[src/rtl/uart_pkg.sv]
// Shared UART definitions used by the RX and TX paths: receiver state
// encoding, frame width, default bit period and a 3-input majority helper.
package uart_pkg;

  localparam int UART_DATA_BITS = 8;

  // 115200 baud from the 10 MHz system clock
  localparam int UART_CLK_CYCLES_DEFAULT = 87;

  typedef enum logic [2:0] {
    IDLE  = 3'd0,
    START = 3'd1,
    DATA  = 3'd2,
    STOP  = 3'd3,
    BREAK = 3'd4
  } uart_rx_state_e;

  function automatic logic maj3(input logic a, input logic b, input logic c);
    return (a & b) | (a & c) | (b & c);
  endfunction

endpackage

[src/rtl/sync2.sv]
// Two-flop synchronizer for a single asynchronous input. RST_VAL sets the
// value both flops take in reset (1 for idle-high lines such as UART RX).
module sync2 #(
  parameter logic RST_VAL = 1'b0
) (
  input  logic clk,
  input  logic rst_n,
  input  logic d,
  output logic q
);

  logic meta;

  // Double-register the asynchronous input
  always_ff @(posedge clk or negedge rst_n) begin
    if (!rst_n) begin
      meta <= RST_VAL;
      q    <= RST_VAL;
    end else begin
      meta <= d;
      q    <= meta;
    end
  end

endmodule

[src/rtl/uart_receiver.sv]
// UART receiver, 8N1, LSB first, idle-high line. Delivers bytes through a
// valid/ack holding register and pulses framing_err / overrun.
// Build option: define UART_RX_MAJORITY_EN to take each start/data/stop
// sample as a 3-cycle majority vote around mid-bit (decision one cycle later).
//
// state | meaning
// IDLE  | line idle, waiting for rx_s=0
// START | timing to mid start bit, rejecting false starts
// DATA  | sampling 8 data bits, one per bit period
// STOP  | timing to mid stop bit; commit byte or flag framing error
// BREAK | stop bit was 0; waiting for the line to return high
module uart_receiver
  import uart_pkg::*;
#(
  parameter int CLK_CYCLES = UART_CLK_CYCLES_DEFAULT,
  parameter int CTR_W      = 16
) (
  input  logic       clk,
  input  logic       rst_n,
  input  logic       uart_rx,
  output logic [7:0] data,
  output logic       valid,
  input  logic       ack,
  output logic       framing_err,
  output logic       overrun
);

`ifdef UART_RX_MAJORITY_EN
  localparam int MAJ_DELAY = 1;
`else
  localparam int MAJ_DELAY = 0;
`endif

  // Down-counter loads: sample when the counter reaches zero
  localparam logic [CTR_W-1:0] HALF_LOAD = CTR_W'(CLK_CYCLES / 2 + MAJ_DELAY);
  localparam logic [CTR_W-1:0] BIT_LOAD  = CTR_W'(CLK_CYCLES - 1);
  localparam logic [2:0]       LAST_IDX  = 3'(UART_DATA_BITS - 1);

  uart_rx_state_e            state_q, state_d;
  logic [CTR_W-1:0]          ctr_q, ctr_next;
  logic [2:0]                idx_q;
  logic [UART_DATA_BITS-1:0] shreg;
  logic                      rx_s, rx_bit;
  logic                      ctr_load, sample, commit, frame_bad, tc;

  sync2 #(.RST_VAL(1'b1)) u_sync (
    .clk   (clk),
    .rst_n (rst_n),
    .d     (uart_rx),
    .q     (rx_s)
  );

`ifdef UART_RX_MAJORITY_EN
  logic [1:0] rx_hist;

  // Keep the two previous synchronized samples for the majority vote
  always_ff @(posedge clk or negedge rst_n) begin
    if (!rst_n) rx_hist <= 2'b11;
    else        rx_hist <= {rx_hist[0], rx_s};
  end

  assign rx_bit = maj3(rx_hist[1], rx_hist[0], rx_s);
`else
  assign rx_bit = rx_s;
`endif

  assign tc = (ctr_q == '0);

  // Next-state and sample strobes
  always_comb begin
    state_d   = state_q;
    ctr_load  = 1'b0;
    sample    = 1'b0;
    commit    = 1'b0;
    frame_bad = 1'b0;
    case (state_q)
      IDLE: begin
        if (!rx_s) begin
          state_d  = START;
          ctr_load = 1'b1;
        end
      end
      START: begin
        if (tc) begin
          if (rx_bit) begin
            state_d = IDLE;
          end else begin
            state_d  = DATA;
            ctr_load = 1'b1;
          end
        end
      end
      DATA: begin
        if (tc) begin
          sample   = 1'b1;
          ctr_load = 1'b1;
          if (idx_q == LAST_IDX) state_d = STOP;
        end
      end
      STOP: begin
        if (tc) begin
          if (rx_bit) begin
            commit  = 1'b1;
            state_d = IDLE;
          end else begin
            frame_bad = 1'b1;
            state_d   = BREAK;
          end
        end
      end
      BREAK: begin
        if (rx_s) state_d = IDLE;
      end
      default: state_d = IDLE;
    endcase
    ctr_next = (state_d == START) ? HALF_LOAD : BIT_LOAD;
  end

  // State register, bit timer, bit index and shift register
  always_ff @(posedge clk or negedge rst_n) begin
    if (!rst_n) begin
      state_q <= IDLE;
      ctr_q   <= '0;
      idx_q   <= '0;
      shreg   <= '0;
    end else begin
      state_q <= state_d;
      if (ctr_load)          ctr_q <= ctr_next;
      else if (ctr_q != '0)  ctr_q <= ctr_q - CTR_W'(1);
      if (state_q == START)  idx_q <= '0;
      else if (sample)       idx_q <= idx_q + 3'd1;
      if (sample)            shreg <= {rx_bit, shreg[UART_DATA_BITS-1:1]};
    end
  end

  // Holding register, handshake and error pulses
  always_ff @(posedge clk or negedge rst_n) begin
    if (!rst_n) begin
      data        <= '0;
      valid       <= 1'b0;
      framing_err <= 1'b0;
      overrun     <= 1'b0;
    end else begin
      framing_err <= frame_bad;
      overrun     <= 1'b0;
      if (commit) begin
        if (!valid) begin
          data  <= shreg;
          valid <= 1'b1;
        end else if (ack) begin
          data  <= shreg;
        end else begin
          overrun <= 1'b1;
        end
      end else if (valid && ack) begin
        valid <= 1'b0;
      end
    end
  end

endmodule

[config.mk]
export PLATFORM = asap7
export DESIGN_NAME = uart_receiver
export DESIGN_NICKNAME = d
export VERILOG_FILES = /design/src/rtl/uart_pkg.sv /design/src/rtl/sync2.sv /design/src/rtl/uart_receiver.sv
export SDC_FILE = /design/constraint.sdc
export NUM_CORES = 1
export LEC_CHECK = 0
export ABC_CLOCK_PERIOD_IN_PS = 305
export BUFFER_PORTS_ARGS = -buffer_cell BUFx2_ASAP7_75t_R
export CAP_MARGIN = 15
export CORE_UTILIZATION = 30
export CORNER = BC
export DETAILED_ROUTE_END_ITERATION = 6
export GPL_ROUTABILITY_DRIVEN = 0
export MAX_ROUTING_LAYER = M5
export PLACE_DENSITY = 0.52
export SETUP_SLACK_MARGIN = 2.0
export SLEW_MARGIN = 20
export SYNTH_ARGS = -nofsm -noshare
export SYNTH_HDL_FRONTEND = slang
export SYNTH_HIERARCHICAL = 1
export SYNTH_MINIMUM_KEEP_SIZE = 0
export SYNTH_SLANG_ARGS = --single-unit
[constraint.sdc]
# times in ps, capacitances in fF
create_clock -name clk -period 305 [get_ports clk]
set_clock_uncertainty 15 [all_clocks]
set_input_delay 61 -clock clk [delete_from_list [all_inputs] [get_ports clk]]
set_output_delay 61 -clock clk [all_outputs]
set_load 1 [all_outputs]
-- Word level (Yosys, flattened, before mapping)
Index checks and enable logic that the tools add are counted.
- muxes and demuxes: 30
- equality and inequality tests: 7
- add/sub/neg operators: 2
- reductions and logical operators: 8
- operator list (cell ; number):
    $mux W16 ; 2
    $mux W3 ; 9
    $logic_not A16 Y1 ; 1
    $mux W8 ; 2
    $reduce_bool A16 Y1 ; 1
    $sub A16 B1 Y16 const B ; 1
    $pmux W3 S5 ; 1
    $mux W1 ; 13
    $mux W7 ; 1
    $eq A3 B1 Y1 const B ; 2
    $eq A3 B2 Y1 const B ; 2
    $eq A3 B3 Y1 const B ; 2
    $reduce_bool A2 Y1 ; 3
    $add A3 B1 Y3 const B ; 1
    $logic_not A3 Y1 ; 1
    $pmux W1 S3 ; 1
    $mux W2 ; 1
    $ne A2 B1 Y1 const B ; 1
    $reduce_and A2 Y1 ; 1
    $logic_and A1 B1 Y1 ; 1
- input bits: 4
- logic and storage cells: 57
- output and inout bits: 11
- flip-flop bits (word level): 43

-- Logic depth before layout (Yosys ltp)
Gate-level depths: netlist of run 1.
- depth after elaboration: 7
- mapped depth: 7
- depth with buffers taken out: 5

-- Hierarchy
The synthesis of run 1 kept the hierarchy.
- by module, submodules not included (module ; times used ; sequential area each (um2) ; area each (um2) ; cells an instance):
    uart_receiver ; 1 ; 15.542 ; 32.032 ; 213
    sync2 ; 1 ; 0.758 ; 0.948 ; 5

-- Worst setup path after synthesis of run 1
Ideal clock, no wire load.
- path type: flip-flop to flip-flop
- from: register ctr_q[6]
- to: register ctr_q[14]
- path buffers: 2
- setup slack: 83.2 ps
- data required time: 284.0 ps
- library setup time: 6.0 ps
- arrival time: 200.8 ps
- clock period less this slack: 221.8 ps
- stages on the path, launching flop included: 7
- path through: DFFASRHQNx1 > AND4x1 > BUFx2 > AND4x1 > BUFx6f > OAI21x1 > OA211x2
- longest elaborated chain between the ends: 4
- elaborated cells between the ends (all ways): 9
- those cells by class: add/sub: 1; mux: 5; reduce/logical: 3
- RTL lines (element ; RTL line ; text):
    start: declaration ; uart_receiver.sv:40 ; logic [CTR_W-1:0] ctr_q, ctr_next;
    start signal: assignment ; uart_receiver.sv:128 ; if (ctr_load) ctr_q <= ctr_next;
    start signal: assignment ; uart_receiver.sv:129 ; else if (ctr_q != '0) ctr_q <= ctr_q - CTR_W'(1);
    parallel branches: the longest is 4 deep, another holds $sub A16 B1 Y16 ; n/a ;
Several ways; the timed one is not identified. The select of a mux whose other input is x is not followed.
A chain may end at the register's enable or synchronous reset.

-- Worst setup path in the final report of run 1
- from: register ctr_q[5]
- to: register data[7]
- longest elaborated chain between the ends: 4
- RTL lines (element ; RTL line ; text):
    $logic_not A16 Y1 ; uart_receiver.sv:67 ; assign tc = (ctr_q == '0);
    $mux W1 ; uart_receiver.sv:101 ; if (tc) begin
    $mux W1 ; uart_receiver.sv:76 ; case (state_q)
    $reduce_and A2 Y1 (no source line) ; n/a ;
    end signal: assignment ; uart_receiver.sv:148 ; data <= shreg;
    end signal: assignment ; uart_receiver.sv:151 ; data <= shreg;
    end: declaration ; uart_receiver.sv:21 ; output logic [7:0] data,
Every way passes these cells.

==> metrics.md, run 1 <==
| Metric | Value |
|---|---|
| Status | finished clean |
| WL per Instance | between 1.5 and 2 um |
| Largest net degree at the start of global routing | 30 |
| Pre-Repair DR Iteration Count | 2 |
| Place WS | 49.9 ps |
| Yosys warning total | 33 |
| Htree depth | 2 |
| Adder-Cell Fraction of Synth Area | 0 |
| Via count | 2,117 |
| Initial Util | 0.308 |
| Switching power | 0.000154 W |
| WP data required | 318 ps |
| Crit path cell chain | AND4x1 -> AND4x1 -> BUFx3 -> NAND2x1 -> AOI21x1 |
| DIE HEIGHT | 12.5 um |
| Post-synthesis compound-gate area fraction | 0.184 |
| Cts bufs inserted | 5 |
| Period utilization | 0.859 |
| Hold Crit Class | in2async |
| R2R Path Start | ctr_q[5]$_DFFE_PN0P_ |
| PwrDens | 10,100 nW/um2 |
| Int Pwr | 0.000229 W |
| Critical Path End Type | flip-flop |
| Final Max Slew Viols | 0 |
| Worst VDD drop | 2.50 mV |
| Syn-to-layout area delta | 15.1% |
| Primary FF master, synth | DFFASRHQNx1 |
| Relative slew margins | 0.689 |
| Seq/Total Area, Yosys | 0.494 |
| Via density | 6.07 |
| Worst-Margin Slew | 99.6 ps |
| Largest family of logic cells by synthesized area | simple AND/OR/NAND/NOR gates |
| # IOs | 15 |
| Max frequency | 3.82 GHz |
| CP arrival | 275 ps |
| DRC marker count from the first detailed-route iteration | 97 |
| Longest Clk Path Bufs | 2 |
| Post-CTS Resized | 0 |
| First-pass GRT wire length | between 900 and 1000 um |
| CP max FO | 19 |
| Global route overflow | 0 |
| Final ANT Viol Nets | 0 |
| Port Buffers | 14 |
| Crit-path most repeated cell | AND4x1 |
| Final core occ | 0.355 |
| Leakage Power | 17.9 nW |
| FP Rows | 38 |
| Simple-gate area share of the yosys netlist | 0.236 |
| Cells after synthesis | around 220 |
| WL final | between 500 and 600 um |
| Clock Pin Slew Worst Setup and Hold Paths | around 36 ps |
| Pwr Total | 0.000383 W |
| Number of global-route vias before repair | 1,935 |
| Final setup viols | 0 |
| Placed insts | 340 |
| # DRC | 0 |
| Startpoint types | flip-flop |
| Diodes inserted | 0 |
| Crit path time final | ~260 ps |
| Synthesized area per cell | about 0.15 um2 |
| Die width | 12.5 um |
| Combinational share of power | 0.247 |
| Non-filler instance count after layout | 349 |
| Post-synthesis xor/xnor area fraction | 0.0146 |
| CP max stage delay | 66 ps |
| Async SR Flop Fraction | 1.00 |
| Worst skew pair latency | 43 ps |
| Clock power frac | 0.293 |
| Clk root buf | BUFx2 |
| Post-DP HPWL | 403 um |
| Die area | 156 um2 |
| Unrepaired setup endpoints after global routing | no |
| Crit path kind | reg2reg |
| Final hold violations | 0 |
| Seq pwr share | 0.460 |
| Post-synth cell types | 28 |
| Gr usage total | 0.0601 |
| TritonCTS sink count | 43 |
| Worst path setup slack after routing | about 43 ps |
| Switching portion of total power | 0.402 |
| Crit. Startpoint | ctr_q[5]$_DFFE_PN0P_ |
| Flops & latches, synth | between 40 and 50 |
| Synthesized area | 33.0 um2 |
| Post-Route Setup TNS | 0 ps |
| Share of cells above drive strength 1 | 0.172 |
| Slowest CP cell | DFFASRHQNx1 |
| Final #Nets | around 280 |
| MaxCap Viol Count | 0 |
| Core area | 107 um2 |
| CTS tree | done |
-- worst max-delay path, delay by kind of cell, from the launching register on --
kind / cells / cell delay (ps)
buffers and inverters: 1 / 29
DFF: 1 / 66
and+or+nand+nor: 3 / 118
AOI/OAI and AO/OA: 1 / 15
-- Yosys cell counts, types with 3 or more instances --
cell	n	share of area
NAND2x1	10	0.027
BUFx3	3	0.0080
OAI22x1	3	0.013
AO21x1	6	0.016
NOR2x1	6	0.016
XNOR2x2	3	0.015
AND5x1	4	0.014
OR2x2	3	0.0080
OR3x1	4	0.011
AND4x1	17	0.053
AND3x1	28	0.074
BUFx2	7	0.015
AOI21x1	26	0.092
DFFASRHQNx1	43	0.49
OA211x2	6	0.021
INVx1	24	0.032
OR5x1	3	0.011
OA21x2	3	0.0093
OAI21x1	4	0.014
-- area by class of cell --
class / count / area (um2)
Clock buffer: 5 / 0.365
Tie cell: 43 / 1.88
Clock inverter: 3 / 0.306
Timing Repair Buffer: 18 / 1.36
Inverter: 26 / 1.20
Fill cell: 565 / 69.0
Tap cell: 76 / 2.22
Multi-Input combinational cell: 135 / 14.3
Sequential cell: 43 / 16.3
-- registers in the layout, indices dropped and copies added (netlist names) --
signal,cells
u_sync/q,1
ctr_q,16
valid,1
framing_err,1
shreg,8
state_q,3
overrun,1
data,8
u_sync/meta,1
idx_q,3
-- per-stage QoR --
step / cell area [um2] / hold slack [ps]
2_1_floorplan: 34.8 / 19.3
3_3_place_gp: 37.2 / 19.5
3_5_place_dp: 37.2 / 19.5
4_1_cts: 38.0 / 11.1
5_1_grt: 38.0 / 8.96
6_report: 38.0 / 10.2
-- cells by family after synthesis --
family,after synthesis
AND/OR/NAND/NOR,81
AO/OA/AOI/OAI,51
flip-flops,43
buffers and inverters,38
XOR/XNOR,3
other,2
-- power groups by stage --
| stage | registers (W) | logic, W | clock network [W] |
|---|---|---|---|
| after global placement | 0.000181 | 0.0000936 | 0 |
| after floorplan | 0.000175 | 0.0000952 | 0 |
| after CTS | 0.000176 | 0.0000948 | 0.000115 |
| after global routing | 0.000178 | 0.0000998 | 0.000122 |
| after detailed placement | 0.000181 | 0.0000943 | 0 |
| final | 0.000176 | 0.0000947 | 0.000112 |
-- worst paths after layout --
kind,cells after the start,endpoint,slack [ps]
max in group asynchronous,2,ctr_q[14]$_DFFE_PN0P_,201
min in group clk,2,u_sync/meta$_DFF_PN1_,12
setup / recovery,5,data[7]$_DFFE_PN0P_,43
setup reg to reg,5,data[7]$_DFFE_PN0P_,43
hold / removal,1,data[1]$_DFFE_PN0P_,10
hold reg to reg,1,u_sync/q$_DFF_PN1_,20
-- what timing repair did --
item                      in CTS  in global routing
setup buffers                  0                  0
hold buffers                   1                  0
hold endpoints to repair       1                  0
-- layer usage --
layer | track usage | wire length [um] | vias up
M1 | - | - | 834
M2 | 0.113 | 248 | 1220
M3 | 0.0903 | 274 | 53
M4 | 0.0139 | 27 | 10
M5 | 0.00866 | 7 | 0
M6 | - | 0 | 0
M7 | - | 0 | -
-- cells in the final DEF, fill, tap and decap left out, types with 6 or more instances in the layout --
master | Yosys | routed
DFFASRHQNx1 | 43 | 43
AND4x1 | 17 | 17
OA211x2 | 6 | 6
TIEHIx1 | 2 | 43
NAND2x1 | 10 | 10
AO21x1 | 6 | 6
NOR2x1 | 6 | 6
AOI21x1 | 26 | 26
INVx1 | 24 | 24
AND3x1 | 28 | 28
BUFx2 | 7 | 20
(Power assumes the default switching activity.)
==> inputs of run 2 (changes only) <==
CORE_MARGIN = 2   (was not set)
CORE_UTILIZATION = 60   (was 30)
PLACE_DENSITY = 0.86   (was 0.52)
==> run 2 against run 1 <==
Against the previous run:
- wire length fell by 5.4%
- clock power is 9% higher
- setup slack improved by 11 ps
- critical path depth did not move
- first-iteration DRC count fell by 39%
- maximum frequency rose by 4.4%
- power up 2.7%
- clock-buffer cell count rose by 2
- hold slack better by 3.7 ps
- via count is 4.0% higher
- critical endpoint is now shreg[5]$_DFFE_PN0P_
- largest cell class unchanged
- highest routed layer unchanged
==> metrics.md, run 2 (synthesized netlist as in run 1, its figures left out) <==
| Metric | Value |
|---|---|
| Status | finished clean |
| Global route overflow | 0 (unchanged) |
| WP data required | 317 ps (about the same) |
| MaxCap Viol Count | 0 (unchanged) |
| Hold Crit Class | in2reg |
| Number of global-route vias before repair | 1,915 (-1.0%) |
| TritonCTS sink count | 43 (unchanged) |
| Post-CTS setup buffer count | 0 (unchanged) |
| Longest Clk Path Bufs | 2 (unchanged) |
| Crit path cell chain | AND4x1 -> AND4x1 -> BUFx3 -> NAND2x1 -> AOI21x1 |
| Hold_sp | uart_rx |
| Clock Pin Slew Worst Setup and Hold Paths | 27 ps (-9 ps) |
| CP max FO | 19 (unchanged) |
| Diodes inserted | 0 (unchanged) |
| Pwr Total | 0.000394 W (+2.7%) |
| CP arrival | 262 ps (-12 ps) |
| Die area | 130 um2 (-16%) |
| Post-CTS Resized | 0 (unchanged) |
| CP max stage delay | 55 ps (-11 ps) |
| Final #Nets | 275 (-0.36%) |
| # DRC | 0 (unchanged) |
| Post-DP HPWL | 388 um (-3.8%) |
| Cts bufs inserted | 5 (unchanged) |
| Number of hold buffers added after CTS | 0 (-1) |
| Port Buffers | 14 (unchanged) |
| Htree depth | 2 (unchanged) |
| Non-filler instance count after layout | 324 (-7.2%) |
| Period utilization | 0.822 (-0.0364) |
| Unrepaired setup endpoints after global routing | no |
| Crit. Startpoint | ctr_q[10]$_DFFE_PN0P_ |
| Relative slew margins | 0.504 (-0.185) |
| Regs by FF count | ctr_q x16, data x8, shreg x8 |
| Startpoint types | flip-flop |
| R2R Path Start | ctr_q[10]$_DFFE_PN0P_ |
| Core area | 51.6 um2 (-52%) |
| Syn-to-layout area delta | 13.1% |
| Worst skew pair latency | 40 ps (-3 ps) |
| FP Rows | 26 (-32%) |
| Worst VDD drop | 2.59 mV (+3.8%) |
| WL final | 527 um (-5.4%) |
| Worst-Margin Slew | 159 ps (+59.1 ps) |
| Final setup viols | 0 (unchanged) |
| Crit path kind | reg2reg |
| Post-Route Setup TNS | 0 ps (unchanged) |
| Via count | 2,202 (+4.0%) |
| Most frequent cells in the layout | DFFASRHQNx1 (43), TIEHIx1 (43), AND3x1 (28) |
| Post-DP Area | 36.4 um2 (-2.1%) |
| Leakage Power | 17.9 nW (+0.29%) |
| CTS tree | done |
| Final hold violations | 0 (unchanged) |
| Clk root buf | BUFx2 |
| Pre-Repair DR Iteration Count | 2 (unchanged) |
| Max frequency | 3.99 GHz (+4.4%) |
| PwrDens | 10,600 nW/um2 (+4.5%) |
| Slowest CP cell | DFFASRHQNx1 |
| Critical Path End Type | flip-flop |
| Final Max Slew Viols | 0 (unchanged) |
| Initial Util | 0.640 (+0.331) |
| Max reg flops | 16 (unchanged) |
| First-pass GRT wire length | 857 um (-8.2%) |
| WL per Instance | 1.63 um (+1.9%) |
| Die width | 11.4 um (-8.6%) |
| DIE HEIGHT | 11.4 um (-8.6%) |
| Post-route design area | 37.3 um2 (-1.7%) |
| Top reg by flops | ctr_q |
| Crit-path most repeated cell | AND4x1 |
| Final ANT Viol Nets | 0 (unchanged) |
| Via density | 6.80 (+12%) |
| Largest net degree at the start of global routing | 44 (+47%) |
| Crit path time final | 251 ps (-11.1 ps) |
| DRC marker count from the first detailed-route iteration | 59 (-39%) |
| Placed insts | 315 (-7.4%) |
| Gr usage total | 0.0626 (+0.00250) |
| Share of cells above drive strength 1 | 0.169 (-0.00304) |
| Hold WS | 13.9 ps (+3.70 ps) |
| # IOs | 15 (unchanged) |
[run 2: changes by cell type in the layout (fill, tap and decap cells not counted), sizes merged]
cell / delta
BUF: +1
INV: -2
[run 2: area by class of cell]
class	count	area, um2
Clock buffer	7	0.714
Clock inverter	1	0.0875
Fill cell	252	14.3
Inverter	26	1.20
Multi-Input combinational cell	135	14.3
Sequential cell	43	16.3
Tap cell	52	1.52
Tie cell	43	1.88
Timing Repair Buffer	17	1.27
[run 2: path summary, 6_finish.rpt]
check	end	slack, ps	cells after the start
setup / recovery	shreg[5]$_DFFE_PN0P_	54	5
hold / removal	u_sync/meta$_DFF_PN1_	14	2
setup reg to reg	shreg[5]$_DFFE_PN0P_	54	5
hold reg to reg	u_sync/q$_DFF_PN1_	21	1
max in group asynchronous	u_sync/meta$_DFF_PN1_	193	1
min in group asynchronous	ctr_q[15]$_DFFE_PN0P_	19	1
[run 2: per-stage QoR]
step,util,setup slack [ps]
2_1_floorplan,-,83.2
3_3_place_gp,0.706,64.7
3_5_place_dp,0.706,62.2
4_1_cts,0.722,56.1
5_1_grt,0.723,46.4
6_report,0.723,54.2
[run 2: where the power goes]
| part | switching (W) | internal (W) |
|---|---|---|
| Combinational | 0.0000590 | 0.0000382 |
| Clock | 0.0000682 | 0.0000539 |
| Sequential | 0.0000143 | 0.000160 |
[run 2: metal layers]
metal / vias up / wire length, um / global-route usage / part of all wire
M3: 135 / 268 / 0.0981 / 0.51
M5: 0 / 9 / 0.0110 / 0.017
M7: - / 0 / - / 0
M4: 13 / 54 / 0.0158 / 0.10
M2: 1222 / 194 / 0.108 / 0.37
M6: 0 / 0 / - / 0
M1: 832 / - / - / -
[run 2: critical path: cells and delay by family (launching register included)]
| kind | cells | cell delay (ps) |
|---|---|---|
| and+or+nand+nor | 3 | 117 |
| DFF | 1 | 55 |
| buffers and inverters | 1 | 29 |
| AOI/OAI and AO/OA | 1 | 17 |
